This design was run with a modified .lib file in place of the original IHP SG13G2 PDK's. Gate delays, capacitances and power were changed (see the excerpt below), so these are not the results of the original IHP SG13G2. The PDK's .lef, .gds and wire RC files are unchanged.

==> src/rtl/shift_left_seq.sv <==
// shift_left_seq: iterative 16-bit logical shift-left, one bit per clock.
// Ports: CLK, RST, Start, A, B in; O, Busy, Done, Carry, Zero out.
module shift_left_seq (
  input  logic        CLK,
  input  logic        RST,
  input  logic        Start,
  input  logic [15:0] A,
  input  logic [15:0] B,
  output logic [15:0] O,
  output logic        Busy,
  output logic        Done,
  output logic        Carry,
  output logic        Zero
);

  typedef enum logic [1:0] {
    IDLE  = 2'd0,
    SHIFT = 2'd1,
    DONE  = 2'd2
  } state_e;

  state_e      state_q, state_d;
  logic [15:0] r_q, r_d;
  logic [4:0]  cnt_q, cnt_d;
  logic        c_q, c_d;

  always_ff @(posedge CLK) begin
    if (RST) begin
      state_q <= IDLE;
      r_q     <= '0;
      cnt_q   <= '0;
      c_q     <= 1'b0;
    end else begin
      state_q <= state_d;
      r_q     <= r_d;
      cnt_q   <= cnt_d;
      c_q     <= c_d;
    end
  end

  always_comb begin
    state_d = state_q;
    r_d     = r_q;
    cnt_d   = cnt_q;
    c_d     = c_q;
    unique case (state_q)
      IDLE, DONE: begin
        state_d = IDLE;
        if (Start) begin
          state_d = DONE;
          if (B == 16'd0) begin
            r_d = A;
            c_d = 1'b0;
          end else if (B <= 16'd15) begin
            r_d     = A;
            c_d     = 1'b0;
            cnt_d   = B[4:0];
            state_d = SHIFT;
          end else if (B == 16'd16) begin
            // Sixteen shifts leave bit 0 as the last bit out.
            r_d = '0;
            c_d = A[0];
          end else begin
            r_d = '0;
            c_d = 1'b0;
          end
        end
      end
      SHIFT: begin
        r_d   = {r_q[14:0], 1'b0};
        c_d   = r_q[15];
        cnt_d = cnt_q - 5'd1;
        if (cnt_q == 5'd1) state_d = DONE;
      end
      default: state_d = IDLE;
    endcase
  end

  assign O     = r_q;
  assign Carry = c_q;
  assign Zero  = (r_q == 16'd0);
  assign Busy  = (state_q == SHIFT);
  assign Done  = (state_q == DONE);

endmodule
==> config.mk <==
export PLATFORM = ihp-sg13g2
export DESIGN_NAME = shift_left_seq
export DESIGN_NICKNAME = d
export VERILOG_FILES = /design/src/rtl/shift_left_seq.sv
export SDC_FILE = /design/constraint.sdc
export NUM_CORES = 1
export LEC_CHECK = 0
export ABC_AREA = 1
export ABC_CLOCK_PERIOD_IN_PS = 1100
export BUFFER_PORTS_ARGS = -buffer_cell sg13g2_buf_4
export CORE_UTILIZATION = 43
export DETAILED_ROUTE_END_ITERATION = 10
export GPL_TIMING_DRIVEN = 1
export LIB_FILES = /design/modified/sg13g2_stdcell_typ_1p20V_25C.lib
export PLACE_DENSITY = 0.7
export SLEW_MARGIN = 20
export SYNTH_ARGS = -nofsm -noshare
export SYNTH_HDL_FRONTEND = slang
export SYNTH_SLANG_ARGS = --single-unit
==> constraint.sdc <==
create_clock -name CLK -period 1.1 [get_ports CLK]
set_clock_uncertainty 0.2 [all_clocks]
set_input_delay 0.22 -clock CLK [delete_from_list [all_inputs] [get_ports CLK]]
set_output_delay 0.22 -clock CLK [all_outputs]
set_load 0.05 [all_outputs]
==> ihp-sg13g2_excerpts/config.mk <==
# Some lines of ihp-sg13g2/config.mk
# The design's config.mk overrides what is set with ?=.
export DONT_USE_CELLS += \
sg13g2_lgcp_1 \
sg13g2_sighold \
sg13g2_slgcp_1 \
sg13g2_dfrbp_2
export IO_PLACER_V ?= Metal2
export IO_PLACER_H ?= Metal3
export CORE_MARGIN ?= 17.5
export PLACE_DENSITY ?= 0.65
export MIN_ROUTING_LAYER    ?= Metal2
export MAX_ROUTING_LAYER    ?= Metal5
==> ihp-sg13g2_excerpts/tech.lef <==
# Some lines of ihp-sg13g2/lef/sg13g2_tech.lef
LAYER Metal1
  TYPE ROUTING ;
  DIRECTION HORIZONTAL ;
  PITCH 0.42 ;
  WIDTH 0.16 ;
END Metal1
LAYER Metal2
  TYPE ROUTING ;
  DIRECTION VERTICAL ;
  PITCH 0.48 ;
  WIDTH 0.20 ;
END Metal2
LAYER Metal3
  TYPE ROUTING ;
  DIRECTION HORIZONTAL ;
  PITCH 0.42 ;
  WIDTH 0.20 ;
END Metal3
LAYER Metal4
  TYPE ROUTING ;
  DIRECTION VERTICAL ;
  PITCH 0.48 ;
  WIDTH 0.20 ;
END Metal4
LAYER Metal5
  TYPE ROUTING ;
  DIRECTION HORIZONTAL ;
  PITCH 0.42 ;
  WIDTH 0.20 ;
END Metal5
# Some lines of ihp-sg13g2/lef/sg13g2_stdcell.lef
SITE CoreSite
  CLASS CORE ;
  SIZE 0.48 BY 3.78 ;
END CoreSite
==> ihp-sg13g2_excerpts/setRC.tcl <==
# Some lines of ihp-sg13g2/setRC.tcl
# kohm/um and pF/um, for estimates until the routed wires are extracted.
set_layer_rc -layer Metal2 -resistance 2.53519E-03 -capacitance 1.69121E-04
set_layer_rc -layer Metal3 -resistance 1.54329E-03 -capacitance 1.82832E-04
set_layer_rc -layer Metal4 -resistance 6.31424E-04 -capacitance 1.66454E-04
set_layer_rc -layer Metal5 -resistance 6.84051E-04 -capacitance 8.57431E-05
set_wire_rc -signal -resistance 2.07259E-03 -capacitance 1.73072E-04
set_wire_rc -clock -resistance 2.48603E-03 -capacitance 1.44812E-04
==> ihp-sg13g2_excerpts/modified/cells.lib <==
/* Modified .lib (not the original IHP SG13G2 values) */
/* An excerpt, not the whole library; the values are the modified ones that the flow read. It holds,
   for a selection of cell families, the type with the most instances after synthesis (run 1). It
   also covers part of the worst setup path after layout (run 1). Some of that path's arcs have
   their delay table, with only the index points near the path's slews and loads. The other tables
   are samples, cut to their first index points. Other cells, attributes and tables are omitted. */
/* /design/modified/sg13g2_stdcell_typ_1p20V_25C.lib (modified) */
library (sg13g2_stdcell_typ_1p20V_25C) {
  delay_model : table_lookup;
  capacitive_load_unit (1,pf);
  leakage_power_unit : "1pW";
  time_unit : "1ns";
  voltage_unit : "1V";
  nom_voltage : 1.2;
  power_lut_template (POWER_7x7ds1) {
    variable_1 : input_transition_time;
    variable_2 : total_output_net_capacitance;
  }
  lu_table_template (TIMING_DELAY_7x7ds1) {
    variable_1 : input_net_transition;
    variable_2 : total_output_net_capacitance;
  }
  power_lut_template (passive_POWER_7x1ds1) {
    variable_1 : input_transition_time;
  }
  cell (sg13g2_a22oi_1) {
    area : 10.8486;
    cell_leakage_power : 131.922;
    pin (Y) {
      direction : "output";
      function : "!((A1*A2)+(B1*B2))";
      max_capacitance : 0.3;
      timing () {
        related_pin : "A1";
        timing_sense : negative_unate;
        timing_type : combinational;
        cell_rise (TIMING_DELAY_7x7ds1) {
          index_1 ("0.0186, 0.0966, 0.174");
          index_2 ("0.001, 0.0234, 0.039");
          values ( \
            "0.0562383, 0.192972, 0.286771", \
            "0.0853091, 0.22761, 0.321797", \
            "0.102597, 0.256442, 0.351471" \
          );
        }
      }
      internal_power () {
        related_pin : "B2";
        rise_power (POWER_7x7ds1) {
          index_1 ("0.0186, 0.0966");
          index_2 ("0.001, 0.0234, 0.039");
          values ( \
            "0.00166201, 0.00181895, 0.00181138", \
            "0.00149193, 0.00167372, 0.00171253" \
          );
        }
      }
    }
    pin (A1) {
      direction : "input";
      capacitance : 0.00338293;
    }
    pin (A2) {
      direction : "input";
      capacitance : 0.0033743;
    }
    pin (B1) {
      direction : "input";
      capacitance : 0.00331128;
    }
    pin (B2) {
      direction : "input";
      capacitance : 0.00328678;
    }
  }
  cell (sg13g2_and4_1) {
    area : 14.5152;
    cell_leakage_power : 115.451;
    pin (X) {
      direction : "output";
      function : "(A*B*C*D)";
      max_capacitance : 0.3;
    }
    pin (A) {
      direction : "input";
      capacitance : 0.00232237;
    }
    pin (B) {
      direction : "input";
      capacitance : 0.00244587;
    }
    pin (C) {
      direction : "input";
      capacitance : 0.00244137;
    }
    pin (D) {
      direction : "input";
      capacitance : 0.00244917;
    }
  }
  cell (sg13g2_and4_2) {
    area : 16.3296;
    pin (X) {
      direction : "output";
      function : "(A*B*C*D)";
      max_capacitance : 0.6;
      timing () {
        related_pin : "D";
        timing_sense : positive_unate;
        timing_type : combinational;
        cell_rise (TIMING_DELAY_7x7ds1) {
          index_1 ("0.0186, 0.0966");
          index_2 ("0.001, 0.0468, 0.078");
          values ( \
            "0.151191, 0.240247, 0.282998", \
            "0.17694, 0.266332, 0.309365" \
          );
        }
      }
    }
    pin (A) {
      direction : "input";
      capacitance : 0.0023262;
    }
    pin (B) {
      direction : "input";
      capacitance : 0.00244273;
    }
    pin (C) {
      direction : "input";
      capacitance : 0.00244058;
    }
    pin (D) {
      direction : "input";
      capacitance : 0.00244716;
    }
  }
  cell (sg13g2_buf_2) {
    area : 9.072;
    cell_leakage_power : 137.974;
    pin (X) {
      direction : "output";
      function : "A";
      max_capacitance : 0.6;
    }
    pin (A) {
      direction : "input";
      capacitance : 0.00201683;
    }
  }
  cell (sg13g2_buf_8) {
    area : 23.5872;
    pin (X) {
      direction : "output";
      function : "A";
      max_capacitance : 2.4;
      timing () {
        related_pin : "A";
        timing_sense : positive_unate;
        timing_type : combinational;
        cell_rise (TIMING_DELAY_7x7ds1) {
          index_1 ("0.0186, 0.0966");
          index_2 ("0.001, 0.1872, 0.312");
          values ( \
            "0.0569878, 0.131285, 0.17603", \
            "0.0955521, 0.171049, 0.215641" \
          );
        }
      }
    }
    pin (A) {
      direction : "input";
      capacitance : 0.00659565;
    }
  }
  cell (sg13g2_dfrbpq_1) {
    area : 48.9888;
    cell_leakage_power : 633.04;
    pin (Q) {
      direction : "output";
      function : "IQ";
      max_capacitance : 0.3;
      timing () {
        related_pin : "CLK";
        timing_sense : non_unate;
        timing_type : rising_edge;
        cell_fall (TIMING_DELAY_7x7ds1) {
          index_1 ("0.0186, 0.0966");
          index_2 ("0.001, 0.0234, 0.039");
          values ( \
            "0.141942, 0.192389, 0.224233", \
            "0.176542, 0.227105, 0.259075" \
          );
        }
      }
    }
    pin (CLK) {
      direction : "input";
      capacitance : 0.00227114;
      internal_power () {
        rise_power (passive_POWER_7x1ds1) {
          index_1 ("0.0186, 0.0966, 0.174");
          values ( \
            "0.00640714, 0.00618309, 0.0061984" \
          );
        }
      }
    }
    pin (D) {
      direction : "input";
      capacitance : 0.00116409;
    }
    pin (RESET_B) {
      direction : "input";
      capacitance : 0.00417106;
    }
    ff (IQ,IQN) {
      clear : "RESET_B'";
      clocked_on : "CLK";
      next_state : "D";
    }
  }
  cell (sg13g2_inv_1) {
    area : 5.4432;
    cell_leakage_power : 61.7431;
    pin (Y) {
      direction : "output";
      function : "!(A)";
      max_capacitance : 0.3;
      timing () {
        related_pin : "A";
        timing_sense : negative_unate;
        timing_type : combinational;
        cell_rise (TIMING_DELAY_7x7ds1) {
          index_1 ("0.0186, 0.0966");
          index_2 ("0.001, 0.0234");
          values ( \
            "0.0176856, 0.0730113", \
            "0.0342567, 0.109546" \
          );
        }
      }
    }
    pin (A) {
      direction : "input";
      capacitance : 0.00243733;
    }
  }
  cell (sg13g2_nand2_1) {
    area : 7.2576;
    cell_leakage_power : 129.181;
    pin (Y) {
      direction : "output";
      function : "!(A*B)";
      max_capacitance : 0.3;
      timing () {
        related_pin : "A";
        timing_sense : negative_unate;
        timing_type : combinational;
        cell_rise (TIMING_DELAY_7x7ds1) {
          index_1 ("0.0186, 0.0966, 0.174");
          index_2 ("0.001, 0.0234, 0.039");
          values ( \
            "0.0181744, 0.0694882, 0.104077", \
            "0.0349645, 0.10361, 0.139433", \
            "0.0433434, 0.130646, 0.170747" \
          );
        }
      }
      internal_power () {
        related_pin : "B";
        rise_power (POWER_7x7ds1) {
          index_1 ("0.0186, 0.0966");
          index_2 ("0.001, 0.0234, 0.039");
          values ( \
            "0.000978257, 0.00105225, 0.00103987", \
            "0.000901751, 0.000983979, 0.000986585" \
          );
        }
      }
    }
    pin (A) {
      direction : "input";
      capacitance : 0.00274163;
    }
    pin (B) {
      direction : "input";
      capacitance : 0.00282921;
    }
  }
  cell (sg13g2_nor2_1) {
    area : 7.2576;
    cell_leakage_power : 119.41;
    pin (Y) {
      direction : "output";
      function : "!(A+B)";
      max_capacitance : 0.3;
    }
    pin (A) {
      direction : "input";
      capacitance : 0.00294946;
    }
    pin (B) {
      direction : "input";
      capacitance : 0.00283149;
    }
  }
  cell (sg13g2_nor4_2) {
    area : 21.7728;
    pin (Y) {
      direction : "output";
      function : "!(A+B+C+D)";
      max_capacitance : 0.6;
      timing () {
        related_pin : "A";
        timing_sense : negative_unate;
        timing_type : combinational;
        cell_rise (TIMING_DELAY_7x7ds1) {
          index_1 ("0.0186, 0.0966");
          index_2 ("0.001, 0.0468, 0.078");
          values ( \
            "0.0900752, 0.312752, 0.4621", \
            "0.110695, 0.333817, 0.483701" \
          );
        }
      }
    }
    pin (A) {
      direction : "input";
      capacitance : 0.00558611;
    }
    pin (B) {
      direction : "input";
      capacitance : 0.00554565;
    }
    pin (C) {
      direction : "input";
      capacitance : 0.0055019;
    }
    pin (D) {
      direction : "input";
      capacitance : 0.00536795;
    }
  }
  cell (sg13g2_o21ai_1) {
    area : 9.072;
    cell_leakage_power : 177.296;
    pin (Y) {
      direction : "output";
      function : "!((A1+A2)*B1)";
      max_capacitance : 0.3;
      timing () {
        related_pin : "A1";
        timing_sense : negative_unate;
        timing_type : combinational;
        cell_rise (TIMING_DELAY_7x7ds1) {
          index_1 ("0.0186, 0.0966, 0.174");
          index_2 ("0.001, 0.0234, 0.039");
          values ( \
            "0.0614942, 0.205737, 0.304505", \
            "0.0877204, 0.235549, 0.334578", \
            "0.104773, 0.261064, 0.360455" \
          );
        }
      }
    }
    pin (A1) {
      direction : "input";
      capacitance : 0.00377614;
    }
    pin (A2) {
      direction : "input";
      capacitance : 0.00374147;
    }
    pin (B1) {
      direction : "input";
      capacitance : 0.00359479;
    }
  }
  cell (sg13g2_tiehi) {
    area : 7.2576;
    cell_leakage_power : 49.3562;
    pin (L_HI) {
      direction : "output";
      function : "1";
    }
  }
  cell (sg13g2_xnor2_1) {
    area : 14.5152;
    cell_leakage_power : 274.621;
    pin (Y) {
      direction : "output";
      function : "!(A^B)";
      max_capacitance : 0.3;
      timing () {
        related_pin : "A";
        timing_sense : non_unate;
        timing_type : combinational;
        cell_rise (TIMING_DELAY_7x7ds1) {
          index_1 ("0.0186, 0.0966");
          index_2 ("0.001, 0.0234, 0.039");
          values ( \
            "0.0456927, 0.156589, 0.232131", \
            "0.0688278, 0.18361, 0.259458" \
          );
        }
      }
    }
    pin (A) {
      direction : "input";
      capacitance : 0.00528448;
    }
    pin (B) {
      direction : "input";
      capacitance : 0.00478301;
    }
  }
}
(results with the modified .lib)
# --- Word-level counts from Yosys, hierarchy flattened ---
# Index checks and enable logic that the tools add are counted.
totals:
  output_inout_bits: 20
  mem_count: 0
  ff_bits: 24
  latchBits: 0
  rom_bits: 0
  word_cells: 39
  inputBits: 35
  mem_bits_rw: 0
classes:
  add_sub_neg: 1
  mux: 18
  mul: 0
  reduce_logical: 7
  div: 0
  eq_ne: 8
  n_shift: 0
  n_bitwise: 0
  n_lt_le_gt_ge: 1
op_table:
  columns: ["cell", "n"]
  rows:
  - ["two-way mux 16 bit", 3]
  - ["zero test 16 bit", 2]
  - ["one-hot mux 16 bit (2 select lines)", 1]
  - ["== test 16 x 5 -> 1 bit (second input constant)", 1]
  - ["<= comparator 16 x 4 -> 1 bit (second input constant)", 1]
  - ["two-way mux 5 bit", 3]
  - ["one-hot mux 5 bit (2 select lines)", 1]
  - ["two-way mux 2 bit", 4]
  - ["inequality test 2 bit (second input constant)", 3]
  - ["== test 5 x 1 -> 1 bit (second input constant)", 1]
  - ["subtractor 5 x 1 -> 5 bit (second input constant)", 1]
  - ["two-way mux 1 bit", 4]
  - ["one-hot mux 2 bit (2 select lines)", 1]
  - ["AND reduction 4 bit", 1]
  - ["== test 2 x 1 -> 1 bit (second input constant)", 1]
  - ["== test 2 bit (second input constant)", 1]
  - ["zero test 2 bit", 1]
  - ["inequality test 2 x 1 -> 1 bit (second input constant)", 1]
  - ["one-hot mux 1 bit (2 select lines)", 1]
  - ["AND reduction 2 bit", 1]
  - ["nonzero test 2 bit", 1]
  - ["OR reduction 2 bit", 1]

# --- Depth between registers and ports, before layout ---
# Gate-level depths: netlist (run 1).
logic_depth:
  word_depth: 6
  ltp_mapped: 10
  mapped_depth_nobuf: 9

# --- Worst setup path after synthesis (run 1) ---
# Ideal clock, no wire load.
synth_timing:
  path_type: "flip-flop to output port"
  from: "register r_q[3], in the netlist O[3]"
  to: "output Zero"
  path_buffers: 0
  setup_slack_ns: -0.015
  stages_incl_launch_ff: 3
  arrival_ns: 0.695
  cell_sequence: "dfrbpq_1 nor4_1 and4_1"
synth_via:
  elab_chain_cells: 1
synth_lines:
  columns: ["element", "line_no", "rtl"]
  rows:
  - ["start, declared", "23", "logic [15:0] r_q, r_d;"]
  - ["start signal, assigned", "35", "r_q <= r_d;"]
  - ["zero test 16 bit", "81", "assign Zero = (r_q == 16'd0);"]
  - ["end, declared", "13", "output logic Zero"]
# No other way between the ends.

# --- Worst setup path after layout (run 1) ---
layout_timing:
  from: "register r_q[6], in the netlist O[6]"
  to: "output Zero"
# Same word-level chain as after synthesis.

# --- Cells and area after synthesis (run 1), for the excerpt's cell types ---
synth_cells_by_type:
  columns: ["cell", "n", "area_um2"]
  rows:
  - ["nand2_1", 44, 319.3]
  - ["dfrbpq_1", 24, 1175.7]
  - ["inv_1", 24, 130.6]
  - ["nor2_1", 20, 145.2]
  - ["a22oi_1", 16, 173.6]
  - ["buf_2", 4, 36.3]
  - ["o21ai_1", 4, 36.3]
  - ["buf_8", 3, 70.8]
  - ["xnor2_1", 3, 43.5]
  - ["and4_1", 1, 14.5]
  - ["tiehi", 1, 7.3]
  - ["other types (12)", 45, 435.5]
  - ["total", 189, 2588.5]

# --- Cell delays on the worst setup path of the routed design (run 1) ---
# With extracted wires. A load is pins plus wire; the timer also models wire resistance, so a delay can differ from the table's value at that load.
layout_launch:
  path_type: "flip-flop to output port"
  launch_clock_arrival_ns: 0.1888
layout_path_arcs:
  columns: ["cell", "arc", "edges", "input_wire_delay_ns", "in_slew_ns", "load_cap_pF", "arc_delay_ns", "out_arrival_ns"]
  rows:
  - ["dfrbpq_1", "CLK->Q", "rise->fall", 0.0000, 0.0431, 0.0103, 0.1738, 0.3626]
  - ["nor4_2", "A->Y", "fall->rise", 0.0001, 0.0371, 0.0060, 0.1193, 0.4820]
  - ["and4_2", "D->X", "rise->rise", 0.0001, 0.0907, 0.0074, 0.1874, 0.6695]
  - ["buf_8", "A->X", "rise->rise", 0.0000, 0.0453, 0.0532, 0.0906, 0.7602]
layout_capture:
  arrival_ns: 0.7612
  t_required_ns: 0.6800
  setup_slack_ns: -0.0812

(results with the modified .lib)
==> results by group, run 1 <==
Critical path
  • WS Path Type: flip-flop to primary output
  • Worst-path fanout max: 2
  • R2r worst-path depth: 8
  • Worst Path Required: 0.68 ns
  • Crit-path cells: nor4_2 -> and4_2 -> buf_8
  • CP Capture Type: primary output
  • Critical Path Max Stage Delay: 0.19 ns
  • Crit-path slowest cell: and4_2
  • Startpoint Class: flip-flop
  • Worst EP arrival: 0.76 ns

Global route
  • First-pass GRT wire length: 9288 um
  • Via count of the first global-routing pass: 1569
  • Initial antenna violation count: 0
  • Tot GR Track Use: 6.553%
  • Largest net degree at the start of global routing: 9
  • Total gr overflow: 0

Die
  • Row cnt: 20
  • Core area: 5842 um2
  • # Taps: 0
  • Initial Util: 44.32%
  • Die extent in x: 112.6 um
  • Die Height: 112.6 um
  • Die ar.: 12680 um2
  • I/O pin cnt: 55

Drt
  • Metal4 Wirelength: 67 um
  • Via-per-instance ratio: 4.804
  • WL Metal3: 2387 um
  • Vias after detailed routing: 1470
  • Wire length on Metal2: 3256 um
  • Routed Antenna Nets: 0
  • DRT iter0 DRCs: 88
  • Remaining DRCs: 0
  • First drt pass iteration count: 4
  • DR WL/cell: 18.66 um
  • Post-Route WL: 5711 um

Yosys
  • Mapped cell area: 2589 um2
  • Post-synthesis simple-gate area fraction: 30.91%
  • Cells after Synth: 189
  • Seq/Total Area, Yosys: 45.42%
  • Compound-Gate Fraction of Synth Area: 11.26%
  • Netlist cell types: 23
  • Combinational family with the most area after synthesis: simple AND/OR/NAND/NOR gates
  • Post-synthesis mux area share: 0%
  • Avg Synthesized Cell Area: 13.70 um2
  • #FFs+latches synth: 24
  • Yosys warns: 1
  • Xor and xnor fraction of the mapped netlist area: 1.682%

Clock tree
  • Clock slew at reported path FFs: 0.04 ns
  • CTS Sinks: 24
  • CTS H-tree lvls: 2
  • Clk root buf: buf_4
  • CTS tree: done
  • Clk Latency, worst-skew pair: 0.19 ns
  • CTS Buffer Depth: 2
  • CTS buffer count: 5

Worst hold path
  • Worst hold path cell count: 3
  • Worst Hold Class: primary input to flip-flop

Timing
  • Final WS setup: -0.08124 ns
  • Min Tclk post-route: 1.181 ns
  • Fmax: 846.6 MHz
  • Slew HR: 93.64%
  • Max-fanout violation count: 0
  • Worst-Margin Slew: 0.1594 ns
  • Final worst-path cycle share: 107.4%
  • RSZ-0062 raised after global routing: yes
  • Max Slew Vio Count: 0
  • Final hold vios: 0
  • Final setup fails: 1

Power and ir drop
  • VDD IR-drop max: 0.004457 V
  • Pwr dens: 285.4 nW/um2
  • Leakage power: 0.1350 uW

Placed design
  • GPL Wtd Cong: 0.5232
  • DP Wirelength: 4725 um
  • PortBufs: 54
  • # placed instances: 295

Cells and area
  • Area growth syn-to-layout: 51.86%
  • Fin util: 67.30%
  • Ant diodes: 0
  • Share of cells above drive strength 1: 25.49%
  • Nets: 343
  • Fin cells: 306

Status
  • Violated checks: negative setup slack
  • Status: finished with violations

Run
  • Maxcap violations: 0
## cell usage in the layout, fill, tap and decap left out, types with 2 or more instances in the layout
cell type / Yosys / final
buf_4: 1 / 57
nand2_1: 44 / 44
buf_1: 0 / 31
tiehi: 1 / 24
inv_1: 24 / 24
dfrbpq_1: 24 / 22
nor2_1: 20 / 20
nand3_1: 16 / 16
a22oi_1: 16 / 16
a21oi_1: 9 / 9
buf_2: 4 / 6
dlygate4sd3_1: 0 / 5
nor2b_1: 4 / 4
o21ai_1: 4 / 4
nor2_2: 3 / 3
nor4_2: 0 / 3
xnor2_1: 3 / 3
buf_8: 3 / 3
dfrbpq_2: 0 / 2
nor3_1: 2 / 2
nand4_1: 2 / 2
## critical path, delay by kind of cell (launching register included)
kind	cells	cell delay (ns)
DFF	1	0.17
and+or+nand+nor	2	0.31
buffers and inverters	1	0.09
## stage by stage
stage | setup slack, ns | setup TNS (ns) | cell area, um2 | power [uW] | hold WS, ns
after floorplan | 0.008169 | 0 | 2758 | 733.6 | 0.05395
after CTS | -0.09362 | -0.09362 | 3917 | 1129 | 0.002056
after global placement | -0.01489 | -0.06492 | 3698 | 806.7 | 0.07366
after global routing | -0.1295 | -0.1295 | 3932 | 1176 | 0.006065
after detailed placement | -0.03389 | -0.2555 | 3698 | 807.7 | 0.08071
final | -0.08124 | -0.08124 | 3932 | 1122 | 0.003265
## final cells by class
cell class	count	area (um2)
fillers	302	1911
repair buffers	97	1187
flip-flops and latches	24	1179
multi-input cells	130	1170
tie cells	24	174.2
inverters	26	148.8
clock buffers	5	72.58
## cell families after synthesis
group,count (synthesis)
AND/OR/NAND/NOR,98
flip-flops,24
buffers and inverters,34
AO/OA/AOI/OAI,29
XOR/XNOR,3
other,1
## what timing repair did
action,in CTS,in global routing
resized for setup,5,6
pin swaps,4,3
setup buffers,2,0
hold endpoints to repair,7,0
endpoints found under the setup margin,2,21
hold buffers,5,0
## power breakdown
group          switching, uW  internal, uW
logic                   52.7          74.0
registers              0.737           684
clock network            158           152
## routing by layer
layer,GRT usage [%],vias to the layer above,part of all wire (%)
Metal4,0,0,1.2
Metal5,0,-,0
Metal3,10.23,16,42
Metal2,16.77,606,57
Metal1,-,848,-
## cell usage after synthesis
master | number | share of area [%]
buf_8 | 3 | 2.7
nand3_1 | 16 | 5.6
xnor2_1 | 3 | 1.7
nand4_1 | 2 | 0.84
dfrbpq_1 | 24 | 45
a21oi_1 | 9 | 3.2
nor4_1 | 4 | 1.7
inv_2 | 1 | 0.28
nor2_1 | 20 | 5.6
nand2_2 | 1 | 0.42
inv_1 | 24 | 5.0
buf_4 | 1 | 0.56
nor2b_1 | 4 | 1.4
o21ai_1 | 4 | 1.4
and4_1 | 1 | 0.56
inv_4 | 1 | 0.42
a22oi_1 | 16 | 6.7
nand3b_1 | 1 | 0.49
nor3_1 | 2 | 0.70
nand2_1 | 44 | 12
tiehi | 1 | 0.28
nor2_2 | 3 | 1.3
buf_2 | 4 | 1.4
## registers in the layout (all words and copies together), names as in the netlist
register,flops
O,16
state_q,2
cnt_q,5
Carry,1
## worst paths after layout
check / startpoint / end / slack [ns]
max: O[6] / Zero / -0.08
min: A[11] / O[11] / 0.003
max reg2reg: state_q[0] / cnt_q[3] / 0.07
min reg2reg: cnt_q[3] / cnt_q[3] / 0.09
Note: power is estimated with default switching activity, not from simulation.
==> run 2, diff against run 1 <==
RECOVER_POWER = 25   (was unset)
(results with the modified .lib)
==> run 2 against run 1 <==
Net effect:
- the run still ends with negative setup slack unresolved
- clock power barely moved
- critical path depth did not move
- cell area fell by 0.65%
- combinational power barely moved
- global-route usage did not move
- cell count did not move
- worst setup slack barely moved
- core utilization fell by 0.43 points
- via count barely moved
- non-clock buffer count did not move
- clock-buffer cell count did not move
- critical endpoint unchanged
- largest cell class is now sequential cells
- largest power group unchanged
- highest routed layer unchanged
==> results by group, run 2 (synthesized netlist as in run 1, its figures left out) <==
Status
  • Status: finished with violations (unchanged)
  • Violated checks: negative setup slack (unchanged)

Timing
  • Worst-Margin Slew: 0.2262 ns (was 0.1594 ns)
  • Max Slew Vio Count: 0 (unchanged)
  • Fmax: 846.9 MHz (was 846.6 MHz)
  • Final worst-path cycle share: 107.3% (was 107.4%)
  • Final hold vios: 0 (unchanged)
  • Setup_tns: -0.08081 ns (was -0.08124 ns)
  • RSZ-0062 raised after global routing: yes (unchanged)
  • Final WS setup: -0.08081 ns (was -0.08124 ns)
  • Min Tclk post-route: 1.181 ns (about the same)
  • Max-fanout violation count: 0 (unchanged)
  • Slew HR: 90.98% (was 93.64%)
  • Final setup fails: 1 (unchanged)

Die
  • Row cnt: 20 (unchanged)
  • Core area: 5842 um2 (unchanged)
  • Die Height: 112.6 um (unchanged)
  • # Taps: 0 (unchanged)
  • Die ar.: 12680 um2 (unchanged)
  • Initial Util: 44.32% (unchanged)
  • Die extent in x: 112.6 um (unchanged)
  • I/O pin cnt: 55 (unchanged)

Clock tree
  • Clk root buf: buf_4 (unchanged)
  • CTS H-tree lvls: 2 (unchanged)
  • CTS Buffer Depth: 2 (unchanged)
  • Clock slew at reported path FFs: 0.04 ns (about the same)
  • CTS Sinks: 24 (unchanged)
  • CTS tree: done (unchanged)
  • Clk Latency, worst-skew pair: 0.19 ns (about the same)
  • CTS buffer count: 5 (unchanged)

Drt
  • DR WL/cell: 18.59 um (was 18.66 um)
  • First drt pass iteration count: 4 (unchanged)
  • Via-per-instance ratio: 4.807 (was 4.804)
  • Post-Route WL: 5689 um (was 5711 um)
  • Vias after detailed routing: 1471 (was 1470)
  • Routed Antenna Nets: 0 (unchanged)
  • Remaining DRCs: 0 (unchanged)
  • DRT iter0 DRCs: 96 (was 88)

Global route
  • Total gr overflow: 0 (unchanged)
  • Initial antenna violation count: 0 (unchanged)
  • Via count of the first global-routing pass: 1569 (unchanged)
  • Tot GR Track Use: 6.553% (unchanged)
  • First-pass GRT wire length: 9288 um (unchanged)
  • Largest net degree at the start of global routing: 9 (unchanged)

Power and ir drop
  • Clock power frac: 27.7% (about the same)
  • VDD IR-drop max: 0.004449 V (was 0.004457 V)
  • Pwr dens: 286.9 nW/um2 (was 285.4 nW/um2)
  • Sw Pwr: 211.5 uW (was 211.8 uW)
  • Sequential Power Share: 61.1% (was 61.0%)
  • Sw Share: 18.87% (was 18.88%)
  • Internal power: 909.2 uW (was 910.1 uW)
  • Leakage power: 0.1353 uW (was 0.1350 uW)
  • Comb pwr share: 11.2% (was 11.3%)

Critical path
  • Worst-path fanout max: 2 (unchanged)
  • R2r worst-path depth: 7 (was 8)
  • Worst r2r dst: Carry (was cnt_q[3])
  • Worst EP arrival: 0.76 ns (about the same)
  • Worst setup path start: O[6] (unchanged)
  • WS Path Type: flip-flop to primary output (unchanged)
  • CP Capture Type: primary output (unchanged)
  • Worst Setup EP: Zero (unchanged)
  • R2r startpoint: state_q[0] (unchanged)
  • Worst Path Required: 0.68 ns (about the same)
  • Worst reg2reg setup slack: 0.04 ns (was 0.07 ns)
  • Startpoint Class: flip-flop (unchanged)

Cells and area
  • Commonest cells after routing, fill and taps aside: 54 x buf_4, 44 x nand2_1, 33 x buf_1, 24 x tiehi, 24 x inv_1 (was 57 x buf_4, 44 x nand2_1, 31 x buf_1, 24 x tiehi, 24 x inv_1)
  • Commonest non-fill, non-tap cell in the layout: buf_4 (unchanged)
  • Max reg flops: 16 (unchanged)
  • Share of cells above drive strength 1: 24.18% (was 25.49%)
  • Area growth syn-to-layout: 50.88% (was 51.86%)
  • Nets: 343 (unchanged)
  • Ant diodes: 0 (unchanged)
  • Fillers: 306 (was 302)

Placed design
  • Pre-CTS setup slack: -0.03389 ns (unchanged)
  • GPL Wtd Cong: 0.5232 (unchanged)
  • PortBufs: 54 (unchanged)
  • DP Wirelength: 4725 um (unchanged)

Worst hold path
  • Worst Hold Class: primary input to flip-flop (unchanged)

Run
  • Maxcap violations: 0 (unchanged)
[run 2: worst min-delay path by stage]
stage / from / end / slack (ns) / depth (start not counted)
after CTS: A[11] / O[11] / 0.002 / 3
after global routing: A[11] / O[11] / 0.006 / 3
after floorplan: cnt_q[3] / cnt_q[3] / 0.05 / 2
after detailed placement: cnt_q[3] / cnt_q[3] / 0.08 / 2
after global placement: cnt_q[3] / cnt_q[3] / 0.07 / 2
final: A[11] / O[11] / 0.003 / 3
[run 2: worst max-delay path: stages (launching register included)]
cell and delay (ns):
dfrbpq_1 0.17, nor4_2 0.12, and4_2 0.19, buf_8 0.09
[run 2: per-layer routing]
layer / vias to the layer above / global-route usage (%) / wire length [um]
Metal1: 850 / - / -
Metal2: 609 / 16.77 / 3238
Metal3: 12 / 10.23 / 2397
Metal4: 0 / 0 / 53
Metal5: - / 0 / 0
[run 2: final cells by class]
cell class | count | area [um2] | area share, %
clock buffers | 5 | 72.58 | 1.858
repair buffers | 97 | 1167 | 29.87
flip-flops and latches | 24 | 1178 | 30.14
inverters | 26 | 148.8 | 3.809
multi-input cells | 130 | 1167 | 29.87
tie cells | 24 | 174.2 | 4.459
[run 2: repair_timing]
action	4_1_cts	5_1_grt
hold buffers	5	0
setup buffers	2	0
pin swaps	4	3
setup endpoints to repair	2	21
endpoints found under the hold margin	7	0
resized for setup	5	6
[run 2: through the flow]
step,total power [uW],cell area [um2],hold slack [ns],utilization [%],instances
finish,1121,3906,0.003343,66.86,306
global route,1174,3906,0.006065,66.86,306
CTS,1129,3917,0.002056,67.05,307
detailed placement,807.7,3698,0.08071,63.29,295
global placement,806.7,3698,0.07366,63.29,295
floorplan,733.6,2758,0.05395,-,212
[run 2: power groups by stage]
stage | Clock, uW | Sequential (uW) | Combinational [uW]
after floorplan | 0 | 693 | 40.6
after global placement | 0 | 693 | 114
after detailed placement | 0 | 693 | 115
after CTS | 319 | 684 | 126
after global routing | 351 | 684 | 140
final | 310 | 685 | 126
